`src/rtl/bmem_downsample28.sv`:
```
// Crops the centred window of one grayscale frame and writes its block averages to buffer memory.
// Optional macro DS_ROUND_EN selects a rounded, saturated average instead of the truncated one.
module bmem_downsample28 #(
  parameter int IMG_W    = 640,
  parameter int IMG_H    = 480,
  parameter int CROP_X0  = 96,
  parameter int CROP_Y0  = 16,
  parameter int BLK_LOG2 = 4,
  parameter int OUT_DIM  = 28
) (
  input  logic        iCLK,
  input  logic        iRST,
  input  logic        iSTART,
  input  logic        iFVAL,
  input  logic        iDVAL,
  input  logic [7:0]  iDATA,
  output logic        oWEN,
  output logic [10:0] oADDR,
  output logic [15:0] oWDATA,
  output logic        oBUSY,
  output logic        oDONE
);

  localparam int CROP_E = OUT_DIM << BLK_LOG2;
  localparam int XW     = $clog2(IMG_W);
  localparam int YW     = $clog2(IMG_H + 1);
  localparam int BXW    = (OUT_DIM > 1) ? $clog2(OUT_DIM) : 1;
  localparam int SH     = 2 * BLK_LOG2;

  localparam logic [XW-1:0]  X_LO      = XW'(CROP_X0);
  localparam logic [XW-1:0]  X_SPAN    = XW'(CROP_E);
  localparam logic [XW-1:0]  X_MAX     = XW'(IMG_W - 1);
  localparam logic [YW-1:0]  Y_LO      = YW'(CROP_Y0);
  localparam logic [YW-1:0]  Y_SPAN    = YW'(CROP_E);
  localparam logic [BXW-1:0] BX_LAST   = BXW'(OUT_DIM - 1);
  localparam logic [10:0]    OUT_DIM_A = 11'(OUT_DIM);

  typedef enum logic [1:0] {IDLE, WAIT_SOF, CAPTURE, DONE} state_t;

  function automatic logic [7:0] scale_avg(input logic [15:0] s);
`ifdef DS_ROUND_EN
    logic [16:0] r;
    logic [16:0] q;
    r = {1'b0, s} + 17'(1 << (SH - 1));
    q = r >> SH;
    return (q > 17'd255) ? 8'hFF : q[7:0];
`else
    return 8'(s >> SH);
`endif
  endfunction

  state_t          state, state_nxt;
  logic            fval_q;
  logic [XW-1:0]   x;
  logic [YW-1:0]   y;
  logic [15:0]     acc [OUT_DIM];
  logic            wen_p1;
  logic [10:0]     addr_p1;
  logic [15:0]     wdata_p1;
  logic            done;
  logic            busy, done_set, done_clr;

  logic [XW-1:0]   xr;
  logic [YW-1:0]   yr;
  logic [BXW-1:0]  bx, by;
  logic            in_crop, pix, blk_end, last_pix, rise, fall;
  logic [15:0]     sum;
  logic [10:0]     addr_nxt;

  always_comb begin
    xr       = x - X_LO;
    yr       = y - Y_LO;
    in_crop  = (x >= X_LO) && (xr < X_SPAN) && (y >= Y_LO) && (yr < Y_SPAN);
    bx       = xr[BLK_LOG2 +: BXW];
    by       = yr[BLK_LOG2 +: BXW];
    pix      = (state == CAPTURE) && iDVAL;
    blk_end  = in_crop && (&xr[BLK_LOG2-1:0]) && (&yr[BLK_LOG2-1:0]);
    last_pix = pix && blk_end && (bx == BX_LAST) && (by == BX_LAST);
    rise     = iFVAL && !fval_q;
    fall     = !iFVAL && fval_q;
    sum      = acc[bx] + {8'h00, iDATA};
    addr_nxt = 11'(by) * OUT_DIM_A + 11'(bx);
  end

  always_ff @(posedge iCLK) begin
    if (!iRST) state <= IDLE;
    else       state <= state_nxt;
  end

  always_comb begin
    state_nxt = state;
    case (state)
      IDLE:     if (iSTART) state_nxt = WAIT_SOF;
      WAIT_SOF: if (rise) state_nxt = CAPTURE;
      CAPTURE: begin
        if (last_pix)  state_nxt = DONE;
        else if (fall) state_nxt = WAIT_SOF;
      end
      DONE:     state_nxt = IDLE;
      default:  state_nxt = IDLE;
    endcase
  end

  always_comb begin
    busy     = (state == WAIT_SOF) || (state == CAPTURE);
    done_set = (state == DONE);
    done_clr = (state == IDLE) && iSTART;
  end

  // p0 -> p1: pixel accumulate, block completion registered onto the write port
  always_ff @(posedge iCLK) begin
    if (!iRST) begin
      fval_q   <= 1'b0;
      x        <= '0;
      y        <= '0;
      wen_p1   <= 1'b0;
      addr_p1  <= '0;
      wdata_p1 <= '0;
      done     <= 1'b0;
      for (int i = 0; i < OUT_DIM; i++) acc[i] <= '0;
    end else begin
      fval_q <= iFVAL;
      wen_p1 <= pix && blk_end;
      if (done_clr)      done <= 1'b0;
      else if (done_set) done <= 1'b1;

      if (pix && blk_end) begin
        addr_p1  <= addr_nxt;
        wdata_p1 <= {8'h00, scale_avg(sum)};
      end

      if (state == WAIT_SOF) begin
        x <= '0;
        y <= '0;
      end else if (pix) begin
        if (x == X_MAX) begin
          x <= '0;
          y <= y + 1'b1;
        end else begin
          x <= x + 1'b1;
        end
      end

      // A short frame leaves partial sums behind; drop them so the retry starts clean.
      if ((state == CAPTURE) && fall && !last_pix) begin
        for (int i = 0; i < OUT_DIM; i++) acc[i] <= '0;
        x <= '0;
        y <= '0;
      end else if (pix && in_crop) begin
        acc[bx] <= blk_end ? 16'h0000 : sum;
      end
    end
  end

  assign oWEN   = wen_p1;
  assign oADDR  = addr_p1;
  assign oWDATA = wdata_p1;
  assign oBUSY  = busy;
  assign oDONE  = done;

endmodule
```
`config.mk`:
```
export PLATFORM = asap7
export DESIGN_NAME = bmem_downsample28
export DESIGN_NICKNAME = d
export VERILOG_FILES = /design/src/rtl/bmem_downsample28.sv
export SDC_FILE = /design/constraint.sdc
export NUM_CORES = 1
export LEC_CHECK = 0
export ABC_AREA = 1
export BUFFER_PORTS_ARGS = -buffer_cell BUFx2_ASAP7_75t_R
export CAP_MARGIN = 20
export CORE_MARGIN = 1
export CORE_UTILIZATION = 40
export CORNER = WC
export CTS_CLUSTER_DIAMETER = 15
export CTS_CLUSTER_SIZE = 20
export DETAILED_ROUTE_END_ITERATION = 12
export SYNTH_ARGS = -nofsm -noshare
export SYNTH_HDL_FRONTEND = slang
export SYNTH_SLANG_ARGS = --single-unit
```
`constraint.sdc`:
```
# times in ps, capacitances in fF
create_clock -name iCLK -period 1345 [get_ports iCLK]
set_input_delay 336.25 -clock iCLK [delete_from_list [all_inputs] [get_ports iCLK]]
set_output_delay 336.25 -clock iCLK [all_outputs]
set_load 2 [all_outputs]
```
==> results.yml, run 1 <==
run_status:
  outcome: "completed"
placement:
  place_congestion: 0.586
  hpwl_um: 5850
  place_area_um2: 352
  preCtsSetupSlack_ps: 228
  place.port_buffers: 33
power_and_ir_drop:
  p_leak_nw: 4600
  peakVddDrop_mv: 1.36
  power_per_cell_area_nw_per_um2: 1680
  total_power_mw: 0.612
yosys:
  synth.avg_cell_area_um2: 0.139
  ys_warn_count: 3
  netlist_area_um2: 351
  synthArstFlopShare_pct: 0
  synth_comb_area_leader: "compound AO/OA/AOI/OAI gates"
  synth-simple-area-share_pct: 15.6
  ys_seq_elements: 490
  yosys_most_used_dff: "DFFHQNx1"
  synthXorXnorAreaFrac_pct: 1.01
  synth_compound_area_share_pct: 33.9
  seq_area_frac_synth_pct: 40.7
  synth_adder_area_share_pct: 0.291
  synthCells: 2518
  synth_cell_types: 45
clocking:
  cts-htree-levels: 1
  clk_latency_ps: 153
  clock-root-buffer: "BUFx8"
  numCtsBuffers: 28
  cts_setup_buffers: 0
  cts_tree: "built"
  postCtsResizedCells: 0
  cts.sinks: 490
  cts_buffer_depth: 3
  cts_hold_buf: 0
  clk_pin_slew_worst_paths_ps: 24
setup_path:
  crit_chain: "INVx4, NAND2x1, BUFx6f, OA21x2, OA211x2, INVx1, AOI22x1, NAND2x1, NAND2x1, FAx1, NAND3x1, AOI21x1, NAND3x1, AOI21x1, XOR2x2, NAND2x2, OAI22x1"
  critPathSlowestCell: "DFFHQNx3"
  cp.arrival_ps: 1271
  path_max_fanout: 47
  slowest_delay_ps: 176
  path_common_cell: "NAND2x1"
  path_buf_inv: 3
  path_class: "flip-flop to flip-flop"
  cpLargestDelayFamily: "simple AND/OR/NAND/NOR gates"
  end_kind: "flip-flop"
  required_ps: 1479
  critPathLaunchType: "flip-flop"
floorplan:
  die_w_um: 31.6
  dieHeight_um: 31.6
  ios: 43
  rows: 109
  start_util_pct: 40.4
  die-area_um2: 1000
  core_area_um2: 869
drt:
  drc: 0
  wl_m3_um: 4120
  drt_iter0_drc: 406
  wl_m4_um: 723
  dr.pass1.iters: 4
  wirelength_um: 8500
  wl_per_cell_um: 3.07
  highest_layer: "M5"
  ant_nets: 0
  m2_length_um: 3540
  viasPerCell: 8.42
  vias: 23300
grt:
  grt_pass1_vias: 20700
  grt.total_usage_pct: 10.1
  grt_pass1_wl_um: 12600
  grt_overflow: 0
  grt_max_degree: 58
cells_and_area:
  fin_util_pct: 41.8
  fin_area_um2: 363
  nNetsFinal: 2491
  drive_above_1_share_pct: 17.1
  syn_to_final_growth_pct: 3.56
  antenna_cells: 0
  nFillCells: 4059
timing:
  timing.final.crit_share_pct: 84.6
  report.final.slew_viol_count: 0
  tns_ps: 0
  slew_headroom_pct: 14.5
  worst_pin_slew_ps: 274
  setup_ws_ps: 208
  timing.fmax_mhz: 879
  setup_viol: 0
  timing.final.hold_violations: 0
  grt_setup_unrepaired: "no"
  period_needed_ps: 1137
  fin_skew_ps: 22.2
run:
  maxCapViolCount: 0
hold_path:
  hp-class: "flip-flop to flip-flop"
[Yosys cell counts (3+ instances only)]
cell / instances / area share, %
AND3x1: 41 / 1.0
NOR3x1: 4 / 0.18
AO22x1: 26 / 0.97
NAND2x2: 40 / 1.7
OA211x2: 11 / 0.37
AND2x2: 52 / 1.3
NAND3x1: 9 / 0.41
NOR2x2: 8 / 0.33
OA22x2: 46 / 1.9
AOI211x1: 3 / 0.15
INVx1: 301 / 3.8
OA21x2: 68 / 2.0
OR3x1: 17 / 0.42
NOR2x1: 139 / 3.5
XNOR2x2: 4 / 0.18
BUFx2: 100 / 2.1
AOI21x1: 68 / 2.3
AND4x1: 3 / 0.087
OAI22x1: 345 / 14
OAI21x1: 248 / 8.2
INVx2: 5 / 0.083
FAx1: 5 / 0.29
AOI221x1: 5 / 0.29
DFFHQNx1: 490 / 41
AOI22x1: 34 / 1.4
NAND2x1: 255 / 6.4
BUFx6f: 8 / 0.33
AO221x1: 15 / 0.62
XOR2x2: 17 / 0.78
BUFx4f: 7 / 0.23
BUFx3: 74 / 1.8
OR2x2: 7 / 0.17
AO21x1: 51 / 1.3
[report_power, final]
group	internal, mW	leakage (nW)	switching (mW)
Combinational	0.00519	3160	0.0204
Clock	0.122	217	0.119
Sequential	0.341	1230	0.000371
[cells in the final DEF, fill, tap and decap left out, drive strengths merged, types with 7 or more instances in the layout]
master	count
DFFHQN	490
OAI22	345
INV	308
NAND2	295
OAI21	248
BUF	159
NOR2	147
AOI21	68
OA21	68
AND2	52
AO21	51
OA22	46
AND3	42
AOI22	34
AO22	26
XOR2	17
OR3	17
AO221	15
OA211	11
NAND3	10
TIELO	9
OR2	7
[registers in the layout, indices dropped and copies added, names as in the netlist]
register  cells
x            10
y             9
fval_q        1
oWDATA        8
oWEN          1
acc         448
oDONE         1
state         2
oADDR        10
[kinds of logic after synthesis]
logic type      Yosys count
compound gates          921
xor+xnor                 22
fa+ha+maj                 5
buf+inv                 500
flops                   490
other cells               1
simple gates            579
[per-layer routing]
metal | GRT usage [%] | up-vias
M1 | - | 8475
M2 | 25.8 | 13500
M3 | 20.3 | 1244
M4 | 1.53 | 74
M5 | 1.03 | 0
M6 | 0 | 0
M7 | 0 | -
[path summary, 6_finish.rpt]
check                           startpoint         end  slack [ps]  cells after the start
worst max-delay path                  x[4]  acc[9][13]         208                     17
worst min-delay path            acc[13][8]  acc[13][8]          77                      1
worst max register to register        x[4]  acc[9][13]         208                     17
worst min register to register  acc[13][8]  acc[13][8]          77                      1
[metrics by stage]
step	hold WS (ps)	cells
CTS	76.9	2768
global placement	75.3	2716
global route	78.1	2768
floorplan	73.1	2526
detailed placement	76.1	2716
finish	76.8	2768
[cell type report]
cell class,count,area (um2),share of cell area [%]
Clock buffer,50,10.1,2.79
Clock inverter,2,0.875,0.241
Inverter,308,13.7,3.76
Multi-Input combinational cell,1527,178,49.0
Sequential cell,490,143,39.3
Tap cell,273,7.96,2.19
Tie cell,9,0.394,0.108
Timing Repair Buffer,109,9.24,2.54
No activity file was read; power rests on OpenSTA's default activity.
==> inputs of run 2 (changes only) <==
clock period = 1123 ps   (was 1345 ps; I/O delays follow)
==> run 2 against run 1 <==
Net effect:
- sequential share of layout area is essentially flat
- routed wire length shrank 1.8%
- combinational power grew 16%
- clock skew shrank 0.28 ps
- clock power grew 15%
- setup slack lost 170 ps
- critical path type unchanged
- largest power group unchanged
- highest routed layer unchanged
==> results.yml, run 2 (synthesized netlist as in run 1, its figures left out) <==
timing:
  setup_viol: 0
  slew_headroom_pct: 16.6
  timing.final.crit_share_pct: 96.9
  timing.fmax_mhz: 919
  tns_ps: 0
  period_needed_ps: 1088
  timing.final.hold_violations: 0
  worst_pin_slew_ps: 267
  grt_setup_unrepaired: "no"
  fin_skew_ps: 21.9
  report.final.slew_viol_count: 0
drt:
  vias: 23300
  drc: 0
  wl_per_cell_um: 3.01
  m2_length_um: 3560
  dr.pass1.iters: 4
  wirelength_um: 8350
  drt_iter0_drc: 426
  ant_nets: 0
  wl_m4_um: 708
  wl_m3_um: 3990
  viasPerCell: 8.39
clocking:
  cts.sinks: 490
  postCtsResizedCells: 0
  clk_latency_ps: 150
  clock-root-buffer: "BUFx8"
  numCtsBuffers: 28
  cts_setup_buffers: 0
  cts-htree-levels: 1
  cts_tree: "built"
  cts_hold_buf: 0
  cts_buffer_depth: 3
  clk_pin_slew_worst_paths_ps: 24
cells_and_area:
  layout.cells.most_common: "DFFHQNx1"
  drive_above_1_share_pct: 17.3
  fin_area_um2: 363
  syn_to_final_growth_pct: 3.61
  largest_reg_flops: 448
  antenna_cells: 0
  nNetsFinal: 2508
  final_cell_mix: "DFFHQNx1 (488), OAI22x1 (345), INVx1 (300)"
  top_register: "acc"
setup_path:
  required_ps: 1243
  rr_worst_depth: 19
  critPathLaunchType: "flip-flop"
  path_class: "flip-flop to flip-flop"
  end_kind: "flip-flop"
  path_max_fanout: 34
  cp.arrival_ps: 1208
placement:
  place_congestion: 0.571
  place.port_buffers: 33
  hpwl_um: 5890
  place_area_um2: 354
power_and_ir_drop:
  seq_power_share_pct: 56.8
  p_int_mw: 0.555
  switchingPower_mw: 0.162
  peakVddDrop_mv: 1.17
  swShare_pct: 22.5
  power_frac_clock_pct: 38.6
  p_leak_nw: 4640
  p_comb_share_pct: 4.6
  power_per_cell_area_nw_per_um2: 1980
  total_power_mw: 0.721
grt:
  grt_pass1_wl_um: 12300
  grt_pass1_vias: 20400
  grt_overflow: 0
  grt.total_usage_pct: 9.81
  grt_max_degree: 58
floorplan:
  ios: 43
  start_util_pct: 40.4
  core_area_um2: 869
  rows: 109
  die_w_um: 31.6
  dieHeight_um: 31.6
  die-area_um2: 1000
run_status:
  outcome: "completed"
hold_path:
  hp-class: "flip-flop to flip-flop"
  hold_path_depth: 1
run:
  maxCapViolCount: 0
==> run 2: cell count changes in the layout (fill, tap and decap cells not counted) <==
| cell | before | now |
|---|---|---|
| BUFx5 | 5 | 6 |
| INVx5 | 0 | 1 |
| BUFx6f | 13 | 12 |
| CKINVDCx20 | 1 | 0 |
| BUFx16f | 25 | 26 |
| BUFx2 | 104 | 100 |
| INVx3 | 2 | 3 |
| CKINVDCx8 | 1 | 0 |
| BUFx3 | 9 | 19 |
==> run 2: metrics by stage <==
stage	utilization, %	setup slack (ps)	std cells	hold slack (ps)
CTS	41.8	52.6	2775	77.2
global placement	40.7	82.4	2733	75.3
global route	41.8	2.78	2775	78.6
finish	41.8	35.1	2775	76.6
detailed placement	40.7	66.9	2733	75.8
floorplan	-	216	2526	73.1
==> run 2: power by group through the flow <==
stage / combinational (mW) / clock (mW) / sequential, mW
finish: 0.0335 / 0.278 / 0.410
global route: 0.0347 / 0.293 / 0.409
CTS: 0.0333 / 0.281 / 0.410
detailed placement: 0.0332 / 0 / 0.424
global placement: 0.0331 / 0 / 0.424
floorplan: 0.0296 / 0 / 0.424
==> run 2: final cells by class <==
| type | instances | area (um2) |
|---|---|---|
| Clock buffer | 40 | 9.67 |
| Sequential cell | 490 | 143 |
| Inverter | 308 | 13.7 |
| Timing Repair Buffer | 126 | 10.6 |
| Clock inverter | 2 | 0.175 |
| Tie cell | 9 | 0.394 |
| Multi-Input combinational cell | 1527 | 178 |
| Fill cell | 4080 | 506 |
| Tap cell | 273 | 7.96 |
==> run 2: worst paths after layout <==
kind                            startpoint     endpoint  slack (ps)
worst max register to register        x[4]  acc[15][11]          35
worst min-delay path            acc[15][8]   acc[15][8]          77
worst min register to register  acc[15][8]   acc[15][8]          77
worst max-delay path                  x[4]  acc[15][11]          35
==> run 2: worst max-delay path: stages, from the launching register on <==
cell and delay, ps:
DFFHQNx3 173, BUFx5 89, NAND2x1 38, BUFx6f 65, OAI22x1 35, AOI221x1 27, OA22x2 46, AO21x1 40
NAND2x1 31, NAND2x1 37, FAx1 52, NAND3x1 50, AOI21x1 38, NAND2x1 39, NAND2x2 30, NAND2x2 27
XNOR2x1 32, NAND2x2 32, BUFx3 103, OAI22x1 45
==> run 2: routing by layer <==
layer	vias to the layer above	GRT usage, %	share of wire (%)
M1	8498	-	-
M2	13500	25.5	43
M3	1200	19.5	48
M4	70	1.68	8.5
M5	0	0.962	1.0
M6	0	0	0
M7	-	0	0
==> inputs of run 3 (changes only) <==
ABC_AREA = default   (was 1)
==> run 3 against run 2 <==
Net effect:
- critical path type unchanged
- count of clock-buffer cells in the layout did not move
- final cell count rose by 11%
- global-route usage rose by 0.64 points
- routed wire length rose by 16%
- flip-flop and latch count did not move
- sequential power barely moved
- via count rose by 17%
- area after synthesis rose by 6.5%
- sequential share of layout area fell by 0.81 points
- clock skew fell by 3.5 ps
- die area rose by 6.1%
==> results.yml, run 3 <==
yosys:
  synth.avg_cell_area_um2: 0.124
  yosys_most_used_dff: "DFFHQNx1"
  ys_seq_elements: 490
  synthCells: 3021
  synth_comb_area_leader: "compound AO/OA/AOI/OAI gates"
  yosysMostFrequentCell: "DFFHQNx1"
  synth_compound_area_share_pct: 28.2
  synthArstFlopShare_pct: 0
  synth_adder_area_share_pct: 0.519
  ys_top_cells_by_area: "DFFHQNx1 (38%), AND3x1 (6.7%), AO21x1 (6.6%), BUFx2 (6.3%), INVx1 (5.5%)"
  synth_common_cells: "DFFHQNx1 (490), INVx1 (472), BUFx2 (324)"
  seq_area_frac_synth_pct: 38.2
  synthXorXnorAreaFrac_pct: 1.51
  ys_warn_count: 3
  synth_cell_types: 47
  netlist_area_um2: 374
  synth_area_leader_cell: "DFFHQNx1"
  synth-simple-area-share_pct: 17.6
  synth_top_area_share_pct: 38.2
power_and_ir_drop:
  p_leak_nw: 5120
  power_per_cell_area_nw_per_um2: 1910
  switchingPower_mw: 0.153
  total_power_mw: 0.710
  peakVddDrop_mv: 1.02
  p_comb_share_pct: 3.0
  power_frac_clock_pct: 39.4
  p_int_mw: 0.552
  swShare_pct: 21.6
  seq_power_share_pct: 57.6
timing:
  grt_setup_unrepaired: "no"
  report.final.slew_viol_count: 0
  timing.fmax_mhz: 949
  worst_pin_slew_ps: 317
  fin_skew_ps: 18.4
  timing.final.hold_violations: 0
  setup_viol: 0
  tns_ps: 0
  period_needed_ps: 1054
  fin_hold_ws_ps: 93.5
  slew_headroom_pct: 0.990
  timing.final.crit_share_pct: 93.9
run_status:
  outcome: "completed"
grt:
  grt_pass1_wl_um: 14100
  grt_util_m3_pct: 20.9
  grt_overflow: 0
  grt.total_usage_pct: 10.4
  gr-max-usage-layer: "M2"
  grt_pass1_vias: 23800
  grtUsagem2_pct: 26.0
  grt_max_degree: 109
  grtUsagem4_pct: 2.52
placement:
  hpwl_um: 6280
  place_congestion: 0.580
  dp.cells: 3032
  place.port_buffers: 33
clocking:
  cts_setup_buffers: 0
  cts_hold_buf: 0
  cts_tree: "built"
  cts.sinks: 490
  postCtsResizedCells: 0
  numCtsBuffers: 28
  clk_latency_ps: 148
  cts-htree-levels: 1
  cts_buffer_depth: 3
  clk_pin_slew_worst_paths_ps: 25
  clock-root-buffer: "BUFx8"
setup_path:
  cpLargestDelayFamily: "simple AND/OR/NAND/NOR gates"
  required_ps: 1259
  crit_chain: "BUFx5, AND2x4, AO33x2, OA21x2, OR4x1, INVx1, FAx1, MAJx2, OA211x2, AO211x2, NAND2x2, BUFx2, NOR2x1, OR4x1"
  path_max_fanout: 38
  cp.arrival_ps: 1190
  critPathLaunchType: "flip-flop"
  path_buf_inv: 3
  end_kind: "flip-flop"
  slowest_delay_ps: 139
  path_common_cell: "OR4x1"
  path_class: "flip-flop to flip-flop"
  critPathSlowestCell: "DFFHQNx3"
drt:
  wl_m3_um: 4550
  vias: 27300
  drt_iter0_drc: 840
  drc: 0
  wl_per_cell_um: 3.15
  dr.pass1.iters: 6
  m2_length_um: 3650
  wl_m4_um: 1270
  ant_nets: 0
  wirelength_um: 9670
  viasPerCell: 8.89
floorplan:
  die_w_um: 32.6
  dieHeight_um: 32.6
  rows: 112
  core_area_um2: 923
  start_util_pct: 40.5
  ios: 43
  die-area_um2: 1060
cells_and_area:
  top_register: "acc"
  largest_reg_flops: 448
  nFillCells: 4315
  layout.cells.non_filler: 3073
  drive_above_1_share_pct: 26.0
  final_cell_mix: "DFFHQNx1 (488), INVx1 (471), AND3x1 (286)"
  layout.cells.most_common: "DFFHQNx1"
  nNetsFinal: 2799
  syn_to_final_growth_pct: -0.722
  antenna_cells: 0
run:
  maxCapViolCount: 0
hold_path:
  hp-class: "flip-flop to flip-flop"
[run 3: cell count changes after synthesis, moves of 119 or more]
| cell | previous run | this run |
|---|---|---|
| AO32x1 | 1 | 127 |
| OAI21x1 | 248 | 55 |
| INVx1 | 301 | 472 |
| OAI22x1 | 345 | 12 |
| BUFx2 | 100 | 324 |
| AND3x1 | 41 | 286 |
| OA211x2 | 11 | 130 |
| AO21x1 | 51 | 280 |
[run 3: worst paths after layout]
path               endpoint  cells after the start  slack, ps       from
setup / recovery  oWDATA[7]                     14         69       x[5]
hold / removal    acc[4][1]                      2         93  acc[4][1]
setup reg to reg  oWDATA[7]                     14         69       x[5]
hold reg to reg   acc[4][1]                      2         93  acc[4][1]
[run 3: layout make-up]
type	instances	area [um2]	area share [%]
multi-input cells	1654	179	48.1
flip-flops and latches	490	143	38.5
inverters	474	20.8	5.61
repair buffers	124	10.1	2.72
clock buffers	40	9.67	2.60
well taps	281	8.19	2.21
tie cells	9	0.394	0.106
clock inverters	1	0.321	0.0864
[run 3: power groups by stage]
stage	sequential (mW)	combinational, mW	clock, mW
4_1_cts	0.410	0.0210	0.280
5_1_grt	0.409	0.0219	0.293
3_5_place_dp	0.424	0.0210	0
6_report	0.409	0.0212	0.280
2_1_floorplan	0.423	0.0194	0
3_3_place_gp	0.423	0.0208	0
[run 3: through the flow]
stage	setup WS (ps)	utilization, %	instance area [um2]
after floorplan	226	-	374
after global placement	97.8	39.1	361
after detailed placement	92.7	39.1	361
after CTS	89.2	40.2	371
after global routing	46.0	40.2	371
final	69.0	40.2	371
[run 3: per-layer routing]
metal / part of all wire, % / up-vias
M1: - / 9843
M2: 38 / 15100
M3: 47 / 2171
M4: 13 / 184
M5: 1.9 / 10
M6: 0.083 / 4
M7: 0.11 / -
[run 3: kinds of logic (layout without fill, tap and decap cells)]
kind of cell | Yosys count | count (layout)
AND/OR/NAND/NOR | 729 | 729
XOR/XNOR | 35 | 35
adder cells (fa/ha/maj) | 12 | 12
buffers and inverters | 876 | 639
flip-flops | 490 | 490
other | 1 | 9
AO/OA/AOI/OAI | 878 | 878
[run 3: worst min-delay path, delay by kind of cell, from the launching register on]
kind               cells  cell delay (ps)
AOI/OAI and AO/OA      1               11
DFF                    1               75
and+or+nand+nor        1               28
